This design was run with a modified .lib file in place of the original IHP SG13G2 PDK's. Gate delays, capacitances and power were changed (see the excerpt below), so these are not the results of the original IHP SG13G2. The PDK's .lef, .gds and wire RC files are unchanged.

===== src/rtl/fu_cdb_arbiter.sv =====
// rtl/fu_cdb_arbiter.sv - FU result holding buffers with round-robin grant onto a registered CDB
module fu_cdb_arbiter #(
   parameter int NUM_FU    = 4,
   parameter int CDB_WIDTH = 2,
   parameter int TAG_W     = 5,
   parameter int XLEN      = 32
) (
   input  logic                                clock,
   input  logic                                reset,
   input  logic                                squash,
   input  logic [NUM_FU-1:0]                   fu_valid,
   input  logic [NUM_FU*TAG_W-1:0]             fu_tag,
   input  logic [NUM_FU*XLEN-1:0]              fu_result,
   input  logic [NUM_FU-1:0]                   fu_take_branch,
   output logic [NUM_FU-1:0]                   fu_ack,
   output logic [CDB_WIDTH-1:0]                cdb_valid,
   output logic [CDB_WIDTH*TAG_W-1:0]          cdb_tag,
   output logic [CDB_WIDTH*XLEN-1:0]           cdb_value,
   output logic [CDB_WIDTH-1:0]                cdb_take_branch,
   output logic [CDB_WIDTH*$clog2(NUM_FU)-1:0] cdb_fu_idx
);

   localparam int IDX_W = $clog2(NUM_FU);

   logic [NUM_FU-1:0]    hold_valid;
   logic [NUM_FU-1:0]    hold_br;
   logic [TAG_W-1:0]     hold_tag   [NUM_FU];
   logic [XLEN-1:0]      hold_value [NUM_FU];
   logic [IDX_W-1:0]     rr_ptr;
   logic [IDX_W-1:0]     rr_next;
   logic [NUM_FU-1:0]    grant;
   logic [CDB_WIDTH-1:0] slot_vld;
   logic [IDX_W-1:0]     slot_idx [CDB_WIDTH];

   // Walk the buffers starting at rr_ptr; the k-th granted entry lands in slot k.
   always_comb begin
      int cnt;
      int j;
      grant    = '0;
      slot_vld = '0;
      rr_next  = rr_ptr;
      cnt      = 0;
      j        = 0;
      for (int s = 0; s < CDB_WIDTH; s++) slot_idx[s] = '0;
      for (int k = 0; k < NUM_FU; k++) begin
         j = int'(rr_ptr) + k;
         if (j >= NUM_FU) j = j - NUM_FU;
         for (int i = 0; i < NUM_FU; i++) begin
            if (i == j && hold_valid[i] && cnt < CDB_WIDTH) begin
               grant[i] = 1'b1;
               for (int s = 0; s < CDB_WIDTH; s++) begin
                  if (s == cnt) begin
                     slot_vld[s] = 1'b1;
                     slot_idx[s] = IDX_W'(i);
                  end
               end
               rr_next = (i == NUM_FU - 1) ? '0 : IDX_W'(i + 1);
               cnt     = cnt + 1;
            end
         end
      end
   end

   // A granted buffer frees at the edge, so it can accept a new result in the same cycle.
   assign fu_ack = reset  ? '0 :
                   squash ? '1 : (~hold_valid | grant);

   always_ff @(posedge clock) begin
      if (reset) begin
         hold_valid      <= '0;
         hold_br         <= '0;
         rr_ptr          <= '0;
         cdb_valid       <= '0;
         cdb_tag         <= '0;
         cdb_value       <= '0;
         cdb_take_branch <= '0;
         cdb_fu_idx      <= '0;
         for (int i = 0; i < NUM_FU; i++) begin
            hold_tag[i]   <= '0;
            hold_value[i] <= '0;
         end
      end else if (squash) begin
         hold_valid      <= '0;
         rr_ptr          <= '0;
         cdb_valid       <= '0;
         cdb_tag         <= '0;
         cdb_value       <= '0;
         cdb_take_branch <= '0;
         cdb_fu_idx      <= '0;
      end else begin
         rr_ptr <= rr_next;
         for (int i = 0; i < NUM_FU; i++) begin
            if (fu_valid[i] && fu_ack[i]) begin
               hold_valid[i] <= 1'b1;
               hold_tag[i]   <= fu_tag[i*TAG_W +: TAG_W];
               hold_value[i] <= fu_result[i*XLEN +: XLEN];
               hold_br[i]    <= fu_take_branch[i];
            end else if (grant[i]) begin
               hold_valid[i] <= 1'b0;
            end
         end
         for (int s = 0; s < CDB_WIDTH; s++) begin
            cdb_valid[s] <= slot_vld[s];
            if (slot_vld[s]) begin
               cdb_tag[s*TAG_W +: TAG_W]     <= hold_tag[slot_idx[s]];
               cdb_value[s*XLEN +: XLEN]     <= hold_value[slot_idx[s]];
               cdb_take_branch[s]            <= hold_br[slot_idx[s]];
               cdb_fu_idx[s*IDX_W +: IDX_W]  <= slot_idx[s];
            end else begin
               cdb_tag[s*TAG_W +: TAG_W]     <= '0;
               cdb_value[s*XLEN +: XLEN]     <= '0;
               cdb_take_branch[s]            <= 1'b0;
               cdb_fu_idx[s*IDX_W +: IDX_W]  <= '0;
            end
         end
      end
   end

endmodule


===== config.mk =====
export PLATFORM = ihp-sg13g2
export DESIGN_NAME = fu_cdb_arbiter
export DESIGN_NICKNAME = d
export VERILOG_FILES = /design/src/rtl/fu_cdb_arbiter.sv
export SDC_FILE = /design/constraint.sdc
export NUM_CORES = 1
export LEC_CHECK = 0
export BUFFER_PORTS_ARGS = -buffer_cell sg13g2_buf_2
export CORE_AREA = 20 20 197 235
export CTS_CLUSTER_DIAMETER = 200
export DETAILED_ROUTE_END_ITERATION = 10
export DIE_AREA = 0 0 217 255
export GPL_TIMING_DRIVEN = 0
export HOLD_SLACK_MARGIN = 0.1
export LIB_FILES = /design/modified/sg13g2_stdcell_typ_1p20V_25C.lib
export PLACE_DENSITY = 0.95
export SYNTH_ARGS = -nofsm -noshare
export SYNTH_HDL_FRONTEND = slang
export SYNTH_SLANG_ARGS = --single-unit
export TNS_END_PERCENT = 1

===== constraint.sdc =====
create_clock -name clock -period 1.3 [get_ports clock]
set_input_delay 0.325 -clock clock [delete_from_list [all_inputs] [get_ports clock]]
set_output_delay 0.325 -clock clock [all_outputs]
set_load 0.01 [all_outputs]

===== ihp-sg13g2_excerpts/config.mk =====
# From ihp-sg13g2/config.mk (excerpt)
# The design's config.mk overrides what is set with ?=.
export DONT_USE_CELLS += \
sg13g2_lgcp_1 \
sg13g2_sighold \
sg13g2_slgcp_1 \
sg13g2_dfrbp_2
export IO_PLACER_V ?= Metal2
export IO_PLACER_H ?= Metal3
export CORE_MARGIN ?= 17.5
export PLACE_DENSITY ?= 0.65
export MIN_ROUTING_LAYER    ?= Metal2
export MAX_ROUTING_LAYER    ?= Metal5

===== ihp-sg13g2_excerpts/tech.lef =====
# From ihp-sg13g2/lef/sg13g2_tech.lef (excerpt)
LAYER Metal2
  TYPE ROUTING ;
  DIRECTION VERTICAL ;
  PITCH 0.48 ;
  WIDTH 0.20 ;
END Metal2
LAYER Metal3
  TYPE ROUTING ;
  DIRECTION HORIZONTAL ;
  PITCH 0.42 ;
  WIDTH 0.20 ;
END Metal3
LAYER Metal4
  TYPE ROUTING ;
  DIRECTION VERTICAL ;
  PITCH 0.48 ;
  WIDTH 0.20 ;
END Metal4
LAYER Metal5
  TYPE ROUTING ;
  DIRECTION HORIZONTAL ;
  PITCH 0.42 ;
  WIDTH 0.20 ;
END Metal5
# From ihp-sg13g2/lef/sg13g2_stdcell.lef (excerpt)
SITE CoreSite
  CLASS CORE ;
  SIZE 0.48 BY 3.78 ;
END CoreSite

===== ihp-sg13g2_excerpts/setRC.tcl =====
# From ihp-sg13g2/setRC.tcl (excerpt)
# kohm/um and pF/um, for estimates until the routed wires are extracted.
set_layer_rc -layer Metal2 -resistance 2.53519E-03 -capacitance 1.69121E-04
set_layer_rc -layer Metal3 -resistance 1.54329E-03 -capacitance 1.82832E-04
set_layer_rc -layer Metal4 -resistance 6.31424E-04 -capacitance 1.66454E-04
set_layer_rc -layer Metal5 -resistance 6.84051E-04 -capacitance 8.57431E-05
set_wire_rc -signal -resistance 2.07259E-03 -capacitance 1.73072E-04
set_wire_rc -clock -resistance 2.48603E-03 -capacitance 1.44812E-04

===== ihp-sg13g2_excerpts/modified/cells.lib =====
/* modified .lib: these are not the original PDK's values */
/* Excerpt of the modified library that the flow read. It holds, for a selection of cell families,
   the type with the most total area after synthesis (run 1). Some cells of the worst setup path
   after synthesis (run 1) are included. Delay tables are given for some arcs of that path, cut to
   the rows and columns near its slews and loads. Of an arc's conditions, only those that set its
   delay on the path are kept. The other tables are samples, cut to their first index points.
   Everything else is left out. */
/* /design/modified/sg13g2_stdcell_typ_1p20V_25C.lib (modified) */
library (sg13g2_stdcell_typ_1p20V_25C) {
  delay_model : table_lookup;
  capacitive_load_unit (1,pf);
  leakage_power_unit : "1pW";
  time_unit : "1ns";
  voltage_unit : "1V";
  nom_voltage : 1.2;
  power_lut_template (POWER_7x7ds1) {
    variable_1 : input_transition_time;
    variable_2 : total_output_net_capacitance;
  }
  lu_table_template (TIMING_DELAY_7x7ds1) {
    variable_1 : input_net_transition;
    variable_2 : total_output_net_capacitance;
  }
  power_lut_template (passive_POWER_7x1ds1) {
    variable_1 : input_transition_time;
  }
  cell (sg13g2_a21o_1) {
    area : 12.7008;
    cell_leakage_power : 91.8117;
    pin (X) {
      direction : "output";
      function : "((A1*A2)+B1)";
      timing () {
        related_pin : "B1";
        timing_sense : positive_unate;
        timing_type : combinational;
        when : "(A1 * !A2)";
        cell_rise (TIMING_DELAY_7x7ds1) {
          index_1 ("0.0186, 0.0966");
          index_2 ("0.001, 0.0234");
          values ( \
            "0.0439019, 0.0989211", \
            "0.0721673, 0.128482" \
          );
        }
      }
    }
    pin (A1) {
      direction : "input";
      capacitance : 0.00307087;
    }
    pin (A2) {
      direction : "input";
      capacitance : 0.00317229;
    }
    pin (B1) {
      direction : "input";
      capacitance : 0.00297374;
    }
  }
  cell (sg13g2_and2_1) {
    area : 9.072;
    cell_leakage_power : 93.5748;
    pin (X) {
      direction : "output";
      function : "(A*B)";
      timing () {
        related_pin : "A";
        timing_sense : positive_unate;
        timing_type : combinational;
        cell_rise (TIMING_DELAY_7x7ds1) {
          index_1 ("0.0186, 0.0966");
          index_2 ("0.001, 0.0234");
          values ( \
            "0.051712, 0.105364", \
            "0.07682, 0.131231" \
          );
        }
      }
    }
    pin (A) {
      direction : "input";
      capacitance : 0.00254256;
    }
    pin (B) {
      direction : "input";
      capacitance : 0.00253612;
    }
  }
  cell (sg13g2_buf_2) {
    area : 9.072;
    pin (X) {
      direction : "output";
      function : "A";
      timing () {
        related_pin : "A";
        timing_sense : positive_unate;
        timing_type : combinational;
        cell_fall (TIMING_DELAY_7x7ds1) {
          index_1 ("0.0186, 0.0966");
          index_2 ("0.001, 0.0468, 0.078");
          values ( \
            "0.0347972, 0.0698638, 0.0898924", \
            "0.0554774, 0.0912849, 0.111362" \
          );
        }
      }
    }
    pin (A) {
      direction : "input";
      capacitance : 0.00324788;
    }
  }
  cell (sg13g2_buf_4) {
    area : 14.5152;
    cell_leakage_power : 229.401;
    pin (X) {
      direction : "output";
      function : "A";
    }
    pin (A) {
      direction : "input";
      capacitance : 0.00459067;
    }
  }
  cell (sg13g2_dfrbpq_1) {
    area : 48.9888;
    cell_leakage_power : 219.522;
    pin (Q) {
      direction : "output";
      function : "IQ";
      timing () {
        related_pin : "CLK";
        timing_sense : non_unate;
        timing_type : rising_edge;
        cell_rise (TIMING_DELAY_7x7ds1) {
          index_1 ("0.0186, 0.0966");
          index_2 ("0.001, 0.0234");
          values ( \
            "0.0890978, 0.126287", \
            "0.110513, 0.14803" \
          );
        }
      }
    }
    pin (CLK) {
      direction : "input";
      capacitance : 0.00384986;
      internal_power () {
        rise_power (passive_POWER_7x1ds1) {
          index_1 ("0.0186, 0.0966, 0.174");
          values ( \
            "0.0157969, 0.0152445, 0.0152823" \
          );
        }
      }
    }
    pin (D) {
      direction : "input";
      capacitance : 0.00197327;
    }
    pin (RESET_B) {
      direction : "input";
      capacitance : 0.00707046;
    }
    ff (IQ,IQN) {
      clear : "RESET_B'";
      clocked_on : "CLK";
      next_state : "D";
    }
  }
  cell (sg13g2_inv_1) {
    area : 5.4432;
    cell_leakage_power : 25.8313;
    pin (Y) {
      direction : "output";
      function : "!(A)";
      timing () {
        related_pin : "A";
        timing_sense : negative_unate;
        timing_type : combinational;
        cell_rise (TIMING_DELAY_7x7ds1) {
          index_1 ("0.0186, 0.0966");
          index_2 ("0.001, 0.0234, 0.039");
          values ( \
            "0.0100767, 0.0415995, 0.0627871", \
            "0.0195184, 0.0624157, 0.0844476" \
          );
        }
      }
    }
    pin (A) {
      direction : "input";
      capacitance : 0.00398576;
    }
  }
  cell (sg13g2_mux4_1) {
    area : 38.1024;
    cell_leakage_power : 255.736;
    pin (X) {
      direction : "output";
      function : "(A0*(!S0*!S1))+(A1*(S0*!S1))+(A2*(!S0*S1))+(A3*(S0*S1))";
      timing () {
        related_pin : "A0";
        timing_sense : positive_unate;
        timing_type : combinational;
        cell_rise (TIMING_DELAY_7x7ds1) {
          index_1 ("0.0186, 0.0966");
          index_2 ("0.001, 0.0234, 0.039");
          values ( \
            "0.0893705, 0.141164, 0.170392", \
            "0.11079, 0.162671, 0.191911" \
          );
        }
      }
      internal_power () {
        related_pin : "S1";
        rise_power (POWER_7x7ds1) {
          index_1 ("0.0186, 0.0966");
          index_2 ("0.001, 0.0234, 0.039");
          values ( \
            "0.00676719, 0.00703946, 0.00708105", \
            "0.00703418, 0.00736397, 0.00738562" \
          );
        }
      }
    }
    pin (A0) {
      direction : "input";
      capacitance : 0.00286587;
    }
    pin (A1) {
      direction : "input";
      capacitance : 0.00284253;
    }
    pin (A2) {
      direction : "input";
      capacitance : 0.00286448;
    }
    pin (A3) {
      direction : "input";
      capacitance : 0.00292809;
    }
    pin (S0) {
      direction : "input";
      capacitance : 0.00849624;
    }
    pin (S1) {
      direction : "input";
      capacitance : 0.00516859;
    }
  }
  cell (sg13g2_nand2b_1) {
    area : 9.072;
    cell_leakage_power : 82.3155;
    pin (Y) {
      direction : "output";
      function : "!(!A_N*B)";
    }
    pin (A_N) {
      direction : "input";
      capacitance : 0.00260093;
    }
    pin (B) {
      direction : "input";
      capacitance : 0.00350943;
    }
  }
  cell (sg13g2_nand3_1) {
    area : 9.072;
    pin (Y) {
      direction : "output";
      function : "!(A*B*C)";
      timing () {
        related_pin : "C";
        timing_sense : negative_unate;
        timing_type : combinational;
        cell_fall (TIMING_DELAY_7x7ds1) {
          index_1 ("0.0186, 0.0966");
          index_2 ("0.001, 0.0234");
          values ( \
            "0.052579, 0.177112", \
            "0.0762615, 0.205862" \
          );
        }
      }
    }
    pin (A) {
      direction : "input";
      capacitance : 0.00334053;
    }
    pin (B) {
      direction : "input";
      capacitance : 0.00349101;
    }
    pin (C) {
      direction : "input";
      capacitance : 0.00345584;
    }
  }
  cell (sg13g2_nor2_2) {
    area : 10.8864;
    pin (Y) {
      direction : "output";
      function : "!(A+B)";
      timing () {
        related_pin : "B";
        timing_sense : negative_unate;
        timing_type : combinational;
        cell_rise (TIMING_DELAY_7x7ds1) {
          index_1 ("0.0186, 0.0966");
          index_2 ("0.001, 0.0234");
          values ( \
            "0.0264018, 0.0844196", \
            "0.0438472, 0.113256" \
          );
        }
      }
    }
    pin (A) {
      direction : "input";
      capacitance : 0.00609349;
    }
    pin (B) {
      direction : "input";
      capacitance : 0.00588454;
    }
  }
  cell (sg13g2_nor3_1) {
    area : 9.072;
    cell_leakage_power : 63.7063;
    pin (Y) {
      direction : "output";
      function : "!(A+B+C)";
    }
    pin (A) {
      direction : "input";
      capacitance : 0.00316153;
    }
    pin (B) {
      direction : "input";
      capacitance : 0.00317337;
    }
    pin (C) {
      direction : "input";
      capacitance : 0.0030437;
    }
  }
  cell (sg13g2_o21ai_1) {
    area : 9.072;
    cell_leakage_power : 97.5128;
    pin (Y) {
      direction : "output";
      function : "!((A1+A2)*B1)";
      timing () {
        related_pin : "B1";
        timing_sense : negative_unate;
        timing_type : combinational;
        when : "(!A1 * A2)";
        cell_fall (TIMING_DELAY_7x7ds1) {
          index_1 ("0.0186, 0.0966");
          index_2 ("0.001, 0.0234");
          values ( \
            "0.0274793, 0.112879", \
            "0.0461868, 0.148415" \
          );
        }
      }
      internal_power () {
        related_pin : "B1";
        rise_power (POWER_7x7ds1) {
          index_1 ("0.0186, 0.0966, 0.174");
          index_2 ("0.001, 0.0234, 0.039");
          values ( \
            "0.00165709, 0.00215961, 0.00215215", \
            "0.00150703, 0.00192866, 0.00196679", \
            "0.00165211, 0.00178712, 0.00192054" \
          );
        }
      }
    }
    pin (A1) {
      direction : "input";
      capacitance : 0.00411329;
    }
    pin (A2) {
      direction : "input";
      capacitance : 0.00407553;
    }
    pin (B1) {
      direction : "input";
      capacitance : 0.00391575;
    }
  }
  cell (sg13g2_or3_1) {
    area : 12.7008;
    cell_leakage_power : 51.2077;
    pin (X) {
      direction : "output";
      function : "(A+B+C)";
      timing () {
        related_pin : "A";
        timing_sense : positive_unate;
        timing_type : combinational;
        cell_rise (TIMING_DELAY_7x7ds1) {
          index_1 ("0.0186, 0.0966");
          index_2 ("0.001, 0.0234, 0.039");
          values ( \
            "0.0329238, 0.0674205, 0.0897126", \
            "0.0537754, 0.0884733, 0.110745" \
          );
        }
      }
    }
    pin (A) {
      direction : "input";
      capacitance : 0.00254235;
    }
    pin (B) {
      direction : "input";
      capacitance : 0.00247708;
    }
    pin (C) {
      direction : "input";
      capacitance : 0.00235502;
    }
  }
  cell (sg13g2_tiehi) {
    area : 7.2576;
    cell_leakage_power : 38.9043;
    pin (L_HI) {
      direction : "output";
      function : "1";
    }
  }
}

(results with the modified .lib)
* The excerpt's cells in the synthesized netlist (run 1)
Cells by type:
- dfrbpq_1 | count 240, area of all instances 11757.3 sq um
- o21ai_1 | count 168, area of all instances 1524.1 sq um
- mux4_1 | count 38, area of all instances 1447.9 sq um
- nand2b_1 | count 124, area of all instances 1124.9 sq um
- a21o_1 | count 76, area of all instances 965.3 sq um
- or3_1 | count 38, area of all instances 482.6 sq um
- buf_4 | count 30, area of all instances 435.5 sq um
- and2_1 | count 41, area of all instances 372.0 sq um
- nor3_1 | count 40, area of all instances 362.9 sq um
- buf_2 | count 39, area of all instances 353.8 sq um
- inv_1 | count 48, area of all instances 261.3 sq um
- nand3_1 | count 3, area of all instances 27.2 sq um
- nor2_2 | count 2, area of all instances 21.8 sq um
- tiehi | count 1, area of all instances 7.3 sq um
- types not in the excerpt (15) | count 311, area of all instances 3051.8 sq um
- all cells | count 1199, area of all instances 22195.5 sq um

* Cell delays on the worst setup path before layout (run 1)
No wires, ideal clock.
Start of the path: path type input to register, arrival at the input port 0.3250 ns
Arc by arc:
- buf_2 | pins A -> X, transitions fall -> fall, input slew 0.0000 ns, output load 0.0162 pF, arc delay 0.0415 ns, arrival at the output 0.3665 ns
- nor2_2 | pins B -> Y, transitions fall -> rise, input slew 0.0213 ns, output load 0.0184 pF, arc delay 0.0722 ns, arrival at the output 0.4387 ns
- o21ai_1 | pins B1 -> Y, transitions rise -> fall, input slew 0.0789 ns, output load 0.0026 pF, arc delay 0.0488 ns, arrival at the output 0.4875 ns
- nand2b_1 | pins A_N -> Y, transitions fall -> fall, input slew 0.0351 ns, output load 0.0103 pF, arc delay 0.1007 ns, arrival at the output 0.5882 ns
- inv_1 | pins A -> Y, transitions fall -> rise, input slew 0.0704 ns, output load 0.0056 pF, arc delay 0.0243 ns, arrival at the output 0.6125 ns
- nand3_1 | pins C -> Y, transitions rise -> fall, input slew 0.0200 ns, output load 0.0028 pF, arc delay 0.0628 ns, arrival at the output 0.6754 ns
- buf_1 | pins A -> X, transitions fall -> fall, input slew 0.0563 ns, output load 0.0108 pF, arc delay 0.0530 ns, arrival at the output 0.7284 ns
- buf_4 | pins A -> X, transitions fall -> fall, input slew 0.0250 ns, output load 0.0330 pF, arc delay 0.0500 ns, arrival at the output 0.7783 ns
- buf_4 | pins A -> X, transitions fall -> fall, input slew 0.0227 ns, output load 0.0317 pF, arc delay 0.0489 ns, arrival at the output 0.8272 ns
- a21oi_1 | pins B1 -> Y, transitions fall -> rise, input slew 0.0221 ns, output load 0.0030 pF, arc delay 0.0479 ns, arrival at the output 0.8751 ns
- a21o_1 | pins B1 -> X, transitions rise -> rise, input slew 0.0452 ns, output load 0.0020 pF, arc delay 0.0559 ns, arrival at the output 0.9310 ns
At the end point: data arrival time 0.9310 ns, data required time 1.2340 ns, slack 0.3030 ns

(results with the modified .lib)
==> impl_metrics.toml, run 1 <==
[route]
drt_wl_total_um = 65140
wl_metal2_um = 29820
route.vias.total = 11780
dr_wl_metal3_um = 25540
drc_errors = 0
drtIter0Drc = 1208
wl_per_cell_um = 35.19
via_per_inst = 6.366
ant_nets = 0
drt_first_pass_iters = 4
metal4_length_um = 9577

[timing]
finalWorstSetupSlack_ps = -13.10
hold_viol_final = 0
drv_fanout = 0
grt_setup_unrepaired = "yes"
skew_ps = 2.548
max_freq_mhz = 761.6
fin_hold_ws_ps = 207.3
maxSlewHeadroom = 0.9182
finalSetupViolCount = 4
slew_violations = 0
period_share = 1.010
final.setup.tns_ps = -30.90
finalCriticalPeriod_ps = 1313
tightest_slew_ps = 205.1

[setup_path]
timing_worst_setup_path_type = "input port to flop"
worstPathMaxFanout = 8
startpoint_type = "input port"
reg2reg_depth = 14
crit_arrival_ps = 1410
crit_path_end_kind = "flop"
critPathRequiredTime_ps = 1390

[finish]
layout.nets = 2010
seq_area_um2 = 11760
drive_above_1_share = 0.2366
num_antenna_cells = 0
fillerInstances = 1395
area_growth_pct = 30.59
multiInputGateArea_um2 = 8921

[global_routing]
grt_pass1_wl_um = 93020
grt_pass1_vias = 11480
antenna_found_initial = 0
grt_start_max_net_pins = 9
grt.total_usage = 0.1518
grt.overflow.total = 0

[yosys]
synth_xor_xnor_area_share = 0
syn_inst = 1199
yosysSeqAreaShare = 0.5297
synthTopCellsByCount = "dfrbpq_1 (240), o21ai_1 (168), nand2_1 (128)"
yosys.area.top_type = "dfrbpq_1"
synthMuxAreaShare = 0.09630
synth_area_um2 = 22200
synth-compound-area-share = 0.1387
synthTopCellsByArea = "dfrbpq_1 (53%), o21ai_1 (6.9%), mux4_1 (6.5%)"
synth_comb_area_leader = "simple AND/OR/NAND/NOR gates"
syn_area_per_cell_um2 = 18.51
ys_warn_count = 1
yosys.area.top_type_share = 0.5297
synth_ff_type = "dfrbpq_1"
synth-simple-area-share = 0.1641
synth_cell_types = 29
synth_seq_cells = 240
post-synth-top-count-cell = "dfrbpq_1"

[cts]
clockBufferDepth = 3
cts_root_buffer = "buf_8"
htree_levels = 3
clock_latency_ps = 160
cts_hold_buf = 0
cts_tree = "built"
cts_sinks = 240
cts_made_buffers = 39
clk_pin_slew_ps = 20

[status]
outcome = "finished, violations left"
violations = "negative setup slack"

[power_and_ir_drop]
vdd_ir_drop_max_uv = 11390
p_per_area_nw_per_um2 = 873.3
power.static_leakage_uw = 0.4815

[floorplan]
ioPinCount = 245
die_area_um2 = 55340
dieWidth_um = 217
die_h_um = 255
start_util = 0.5936
rows = 56
core_area_um2 = 37390
tap_cells = 0

[place]
routabilityCongestion = 0.5710
numPortBuffers = 243
dp_hpwl_um = 49980

[hold_path]
min_path_cells = 2
hp-class = "flop to flop"

[job]
maxCapViolations = 0
==> cells in the final DEF, fill, tap and decap left out, drive strengths merged, types with 24 or more instances in the layout <==
master,n
nand2b,124
dfrbpq,240
mux2,38
and2,41
nand2,128
or3,38
a21o,76
nor2,24
mux4,38
o21ai,168
tiehi,240
nor3,40
inv,49
a21oi,59
buf,526
==> routing by layer <==
layer   part of all wire  vias to the layer above  GRT usage
Metal2              0.46                     5341     0.3828
Metal3              0.39                     1026     0.2111
Metal5            0.0030                        -          0
Metal1                 -                     5389          -
Metal4              0.15                       27    0.03764
==> worst paths after layout <==
check                  endpoint           from  slack (ps)
setup / recovery  cdb_value[47]         squash         -10
hold / removal       hold_br[0]     hold_br[0]         210
setup reg to reg  cdb_value[62]  hold_valid[0]         -10
hold reg to reg      hold_br[0]     hold_br[0]         210
==> where the power goes <==
group / switching (uW) / internal (uW) / total, uW
Clock: 2650 / 6040 / 8690
Combinational: 783 / 868 / 1650
Sequential: 134 / 14800 / 15000
==> logic make-up (layout without fill, tap and decap cells) <==
kind of cell,count (synthesis),in the layout
other,1,240
multiplexers,76,76
AND/OR/NAND/NOR,413,413
flip-flops,240,240
AO/OA/AOI/OAI,307,307
buffers and inverters,162,575
==> what timing repair did <==
| action | CTS | global route |
|---|---|---|
| setup buffers | 26 | 6 |
| endpoints found under the setup margin | 183 | 132 |
| pin swaps | 9 | 16 |
| resized for setup | 41 | 39 |
==> metrics by stage <==
stage / cell area [um^2] / utilization / power [uW] / std cells / setup slack [ps]
6_report: 28990 / 0.7752 / 25310 / 1851 / -13.10
5_1_grt: 28990 / 0.7752 / 25660 / 1851 / -78.05
4_1_cts: 28830 / 0.7710 / 25210 / 1848 / -17.48
3_5_place_dp: 26860 / 0.7184 / 16560 / 1781 / -328.8
3_3_place_gp: 26130 / 0.6990 / 16420 / 1681 / 67.63
2_1_floorplan: 23930 / - / 15960 / 1438 / 303.0
==> cell type report <==
type,count,area share
Tie cell,240,0.06009
Buffer,113,0.04507
Clock buffer,41,0.05740
Multi-Input combinational cell,796,0.3078
Inverter,49,0.009264
Timing Repair Buffer,372,0.1147
Sequential cell,240,0.4057
==> state kept, by name, summed over array words and instances (netlist names) <==
register	cells
cdb_tag	10
cdb_value	64
cdb_fu_idx	4
hold_value	128
cdb_take_branch	2
hold_valid	4
cdb_valid	2
hold_br	4
hold_tag	20
rr_ptr	2
==> worst max-delay path, stage by stage <==
cell and delay, ps:
buf_2 60, nor2_2 140, o21ai_1 100, nand2b_1 120, buf_1 60, inv_1 30
nand3_1 90, buf_2 70, buf_4 50, buf_2 70, buf_4 60, buf_2 80
a21oi_1 70, a21o_1 80
Note: power is estimated with default switching activity, not from simulation.
==> run 2, diff against run 1 <==
--- a/config.mk
+++ b/config.mk
@@ -5,11 +5,12 @@
 export SDC_FILE = /design/constraint.sdc
 export NUM_CORES = 1
 export LEC_CHECK = 0
+export ABC_AREA = 1
 export BUFFER_PORTS_ARGS = -buffer_cell sg13g2_buf_2
-export CORE_AREA = 20 20 197 235
+export CORE_AREA = 20 20 200 238
 export CTS_CLUSTER_DIAMETER = 200
 export DETAILED_ROUTE_END_ITERATION = 10
-export DIE_AREA = 0 0 217 255
+export DIE_AREA = 0 0 220 258
 export GPL_TIMING_DRIVEN = 0
 export HOLD_SLACK_MARGIN = 0.1
 export LIB_FILES = /design/modified/sg13g2_stdcell_typ_1p20V_25C.lib
(results with the modified .lib)
==> run 2 against run 1 <==
Effect of this change: the flow still finishes with violations (negative setup slack); routed wire length increased by 51%; first-iteration DRC count increased by 100%; setup slack worse by 1500 ps; worst hold slack got worse by 14 ps; via count rose by 42%; sequential power is essentially flat; maximum frequency decreased by 53%; area after synthesis increased by 3.0%; final cell count rose by 28%; synthesized cell count rose by 32%; largest power group unchanged.
==> impl_metrics.toml, run 2 <==
[power_and_ir_drop]
vdd_ir_drop_max_uv = 16680
switching_power_uw = 5093
combPwrFrac = 0.132
p_sw_frac = 0.1836
intPower_uw = 22650
seq_power_share = 0.544
pwr-share-clk = 0.325
p_per_area_nw_per_um2 = 839.0
p_total_uw = 27750
power.static_leakage_uw = 0.4181

[finish]
layout_common_cells = "nand2_1 (338), buf_2 (311), tiehi (240), dfrbpq_1 (238), inv_1 (189)"
drive_above_1_share = 0.2891
largest_register_ffs = 128
final_common_cell = "nand2_1"
fin_area_um2 = 33070
num_antenna_cells = 0
fillerInstances = 1016
layout.nets = 2525
top_register = "hold_value"
area_growth_pct = 44.59
fin_cells = 2366
reg_top3 = "hold_value x128, cdb_value x64, hold_tag x20"

[place]
dp_hpwl_um = 54470
place_ws_ps = -1717
routabilityCongestion = 0.5647
dp_cells = 2158
placed_area_um2 = 27460
numPortBuffers = 243

[floorplan]
ioPinCount = 245
rows = 56
core_area_um2 = 38000
die_h_um = 258
die_area_um2 = 56760
tap_cells = 0
dieWidth_um = 220
start_util = 0.6018

[setup_path]
startpoint = "rr_ptr[1]"
rr_startpoint = "rr_ptr[1]"
crit_arrival_ps = 2890
cp_slowest_cell = "xnor2_1"
reg2reg_depth = 32
startpoint_type = "flop"
max_stage_delay_ps = 150
reg2reg_slack_ps = -1480
critPathRequiredTime_ps = 1410
r2r_end = "cdb_value[32]"
timing_worst_setup_path_type = "flop to flop"
crit_path_end_kind = "flop"
endpoint = "cdb_value[32]"
worstPathMaxFanout = 5

[route]
drt_wl_total_um = 98070
route.vias.total = 16690
drtIter0Drc = 2463
ant_nets = 0
wl_per_cell_um = 41.45
via_per_inst = 7.052
drt_first_pass_iters = 5
drc_errors = 0

[hold_path]
hold_start = "hold_value[2][19]"
hp-class = "flop to flop"

[timing]
drv_fanout = 0
slew_violations = 0
finalSetupViolCount = 244
finalWorstSetupSlack_ps = -1481
period_share = 2.139
maxSlewHeadroom = 0.8868
hold_viol_final = 0
tightest_slew_ps = 283.8
max_freq_mhz = 359.6
finalCriticalPeriod_ps = 2781
skew_ps = 11.75
fin_hold_ws_ps = 193.0
grt_setup_unrepaired = "yes"

[global_routing]
grt.overflow.total = 0
grt.busiest_layer = "Metal2"
grt.total_usage = 0.1987
antenna_found_initial = 0
grt_pass1_wl_um = 121200
grt_pass1_vias = 14400
gr-usage-metal2 = 0.4848
grt_start_max_net_pins = 9
use_metal3 = 0.2489
grt_use_metal4 = 0.1006

[cts]
htree_levels = 3
cts_tree = "built"
clockBufferDepth = 3
clk_pin_slew_ps = 20
cts_root_buffer = "buf_8"
cts_made_buffers = 39
cts_sinks = 240
clock_latency_ps = 170

[status]
violations = "negative setup slack"
outcome = "finished, violations left"

[yosys]
syn_inst = 1587
yosys.area.top_type = "dfrbpq_1"
syn_area_per_cell_um2 = 14.41
synthTopCellsByCount = "nand2_1 (416), dfrbpq_1 (240), inv_1 (199)"
ys_warn_count = 1
synth_ff_type = "dfrbpq_1"
synthTopCellsByArea = "dfrbpq_1 (51%), nand2_1 (13%), nor2_1 (5.2%)"
post-synth-top-count-cell = "nand2_1"
yosys.area.top_type_share = 0.5141
synth_cell_types = 31
synth_area_um2 = 22870
synth_seq_cells = 240
yosysSeqAreaShare = 0.5141

[job]
maxCapViolations = 0
==> run 2: cell types whose count changed after synthesis, moves of 53 or more <==
| cell | delta |
|---|---|
| or3_1 | +53 |
| nand2_1 | +288 |
| nand3_1 | +74 |
| nand2b_1 | -122 |
| inv_1 | +151 |
| nor2_1 | +143 |
| a21o_1 | -76 |
==> run 2: cell families after synthesis <==
kind of cell | share of synthesized area
xor+xnor | 0.004443
other cells | 0.0003173
buf+inv | 0.09568
compound gates | 0.07902
flops | 0.5141
simple gates | 0.3065
==> run 2: worst min path at each step <==
stage | end | slack (ps) | cells after the start
finish | hold_value[2][19] | 190 | 2
global route | hold_br[2] | 200 | 2
CTS | hold_value[2][19] | 190 | 2
detailed placement | hold_br[1] | 190 | 2
global placement | hold_br[1] | 180 | 2
floorplan | hold_br[1] | 170 | 2
==> run 2: per-layer routing <==
metal / share of wire / wire length [um] / vias to the layer above
Metal2: 0.39 / 38300 / 7475
Metal1: - / - / 6485
Metal4: 0.25 / 24540 / 235
Metal3: 0.35 / 34100 / 2490
Metal5: 0.011 / 1126 / -
==> run 2: per-stage QoR <==
stage / util / setup TNS, ps
global route: 0.8702 / -301250
floorplan: - / -160900
finish: 0.8702 / -291410
CTS: 0.8440 / -193770
detailed placement: 0.7225 / -345420
global placement: 0.7055 / -235830
==> run 2: worst max-delay path: cells and delay by family (launching register included) <==
| kind | cells | cell delay [ps] |
|---|---|---|
| AOI/OAI and AO/OA | 3 | 300 |
| DFF | 1 | 130 |
| buffers and inverters | 9 | 440 |
| xor gates and xnor gates | 2 | 260 |
| and+or+nand+nor | 18 | 1580 |
==> run 2: timing repair <==
item / 4_1_cts / 5_1_grt
pin swaps: 89 / 60
setup buffers: 144 / 31
hold buffers: 0 / 0
gates resized for setup: 347 / 133
endpoints found under the setup margin: 244 / 244
==> run 2: power by group through the flow <==
stage / Combinational, uW / Sequential (uW) / Clock, uW
after CTS: 2990 / 15100 / 8690
after global routing: 3710 / 15100 / 9120
after detailed placement: 2260 / 15100 / 0
final: 3650 / 15100 / 9000
after floorplan: 1350 / 15100 / 0
after global placement: 2040 / 15100 / 0
==> run 2: final cells by class <==
cell class / count / area, um^2 / area share
clock buffer: 41 / 1664 / 0.05032
multi-input combinational: 1043 / 9556 / 0.2890
buffer: 92 / 1479 / 0.04472
timing repair buffer: 504 / 5710 / 0.1727
inverter: 206 / 1156 / 0.03495
tie: 240 / 1742 / 0.05267
sequential: 240 / 11760 / 0.3557
==> run 3, diff against run 2 <==
--- a/config.mk
+++ b/config.mk
@@ -14,7 +14,8 @@
 export GPL_TIMING_DRIVEN = 0
 export HOLD_SLACK_MARGIN = 0.1
 export LIB_FILES = /design/modified/sg13g2_stdcell_typ_1p20V_25C.lib
-export PLACE_DENSITY = 0.95
+export PLACE_DENSITY = 0.86
+export REMOVE_ABC_BUFFERS = 1
 export SYNTH_ARGS = -nofsm -noshare
 export SYNTH_HDL_FRONTEND = slang
 export SYNTH_SLANG_ARGS = --single-unit
(results with the modified .lib)
==> run 3 against run 2 <==
Effect of this change: the flow still finishes with violations (negative setup slack); core utilization fell by 3.2 points; first-iteration DRC count shrank 39%; global-route usage decreased by 3.5 points; final cell count fell by 2.8%; combinational power down 15%; final area is 3.7% lower; critical endpoint is now fu_ack[3]; largest cell class unchanged; highest routed layer unchanged.
==> impl_metrics.toml, run 3 (synthesis gave the netlist of run 2 again) <==
[status]
outcome = "finished, violations left"
violations = "negative setup slack"

[setup_path]
crit_path_end_kind = "output port"
worstPathMaxFanout = 8
r2r_end = "cdb_value[55]"
crit_arrival_ps = 2270
cpMostUsedCell = "nand2_2"
rr_startpoint = "rr_ptr[0]"
startpoint = "rr_ptr[0]"
reg2reg_depth = 38
startpoint_type = "flop"
cp_slowest_cell = "xnor2_1"
critPathRequiredTime_ps = 980
max_stage_delay_ps = 140
timing_worst_setup_path_type = "flop to output port"
reg2reg_slack_ps = -1290
endpoint = "fu_ack[3]"

[global_routing]
grt_start_max_net_pins = 9
antenna_found_initial = 0
grt.overflow.total = 0
grt_pass1_vias = 13090
grt.total_usage = 0.1638
grt_pass1_wl_um = 102800

[finish]
top_register = "hold_value"
fin_cells = 2299
layout_common_cells = "nand2_1 (364), buf_2 (293), tiehi (240), dfrbpq_1 (238), inv_1 (190)"
largest_register_ffs = 128
reg_top3 = "hold_value x128, cdb_value x64, hold_tag x20"
num_antenna_cells = 0
fillerInstances = 1312
drive_above_1_share = 0.2649
fin_area_um2 = 31850
layout.nets = 2458
final_common_cell = "nand2_1"
seq_area_um2 = 11760
area_growth_pct = 39.28
multiInputGateArea_um2 = 9411

[timing]
grt_setup_unrepaired = "yes"
fin_hold_ws_ps = 189.6
max_freq_mhz = 384.8
finalCriticalPeriod_ps = 2599
maxSlewHeadroom = 0.8665
drv_fanout = 0
slew_violations = 0
final.setup.tns_ps = -274330
hold_viol_final = 0
finalSetupViolCount = 244
period_share = 1.999
tightest_slew_ps = 334.7
finalWorstSetupSlack_ps = -1299
skew_ps = 5.664

[place]
dp_cells = 2111
numPortBuffers = 244
routabilityCongestion = 0.5454
dp_hpwl_um = 47400
placed_area_um2 = 26770
place_ws_ps = -1793

[floorplan]
die_h_um = 258
dieWidth_um = 220
start_util = 0.6018
tap_cells = 0
rows = 56
die_area_um2 = 56760
ioPinCount = 245
core_area_um2 = 38000

[route]
drt_wl_total_um = 74930
drtIter0Drc = 1511
drt_first_pass_iters = 6
via_per_inst = 6.116
route.vias.total = 14060
drc_errors = 0
ant_nets = 0
wl_per_cell_um = 32.59

[cts]
cts_sinks = 240
cts_root_buffer = "buf_8"
clock_latency_ps = 170
cts_tree = "built"
clk_pin_slew_ps = 10
htree_levels = 3
clockBufferDepth = 3
cts_hold_buf = 0
cts_made_buffers = 39

[job]
maxCapViolations = 0

[power_and_ir_drop]
power.static_leakage_uw = 0.4205
p_per_area_nw_per_um2 = 845.8
vdd_ir_drop_max_uv = 23010

[hold_path]
hp-class = "flop to flop"
-- run 3: changes by cell type in the layout (fill, tap and decap cells not counted), moves of 18 or more --
| cell | change |
|---|---|
| nand2_1 | +26 |
| nand2_2 | -26 |
| buf_4 | -18 |
| buf_16 | -19 |
| buf_1 | -29 |
| buf_2 | -18 |
-- run 3: cell type report --
cell class	instances	share of cell area
Timing Repair Buffer	529	0.1913
Sequential cell	240	0.3692
Inverter	206	0.03714
Multi-Input combinational cell	1043	0.2955
Clock buffer	41	0.05223
Tie cell	240	0.05468
-- run 3: critical path: cells and delay by family (launching register included) --
family | cells | cell delay [ps]
AO/OA/AOI/OAI | 3 | 250
buffers and inverters | 12 | 510
XOR/XNOR | 2 | 240
flip-flops | 1 | 120
AND/OR/NAND/NOR | 14 | 980
-- run 3: report_power, final --
group | total, uW | switching, uW | internal, uW
combinational | 3110 | 1640 | 1470
sequential | 15100 | 116 | 15000
clock | 8760 | 2720 | 6040
total | 26900 | 4470 | 22500
-- run 3: metal layers --
metal   track usage  vias up  wire length (um)
Metal1            -     6352                 -
Metal2       0.4122     6410             34490
Metal3       0.2268     1196             28910
Metal4      0.04173      103             10980
Metal5     0.001104        -               550
-- run 3: worst min path at each step --
stage,start,end,slack [ps],cells past startpoint
after detailed placement,hold_br[0],hold_br[0],180,2
final,hold_value[0][3],hold_value[0][3],190,2
after global routing,hold_value[1][12],hold_value[1][12],190,2
after floorplan,hold_br[1],hold_br[1],170,2
after global placement,hold_br[1],hold_br[1],180,2
after CTS,hold_br[0],hold_br[0],190,2
-- run 3: metrics by stage --
step                        util  total power (uW)
after CTS                 0.8188             26480
after global routing      0.8382             27310
after detailed placement  0.7045             17160
after floorplan                -             16420
final                     0.8382             26940
after global placement    0.6781             17240
-- run 3: repair_timing --
item	in CTS	in global routing
setup buffers	124	39
resized for setup	357	101
pin swaps	61	80
setup endpoints to repair	244	244
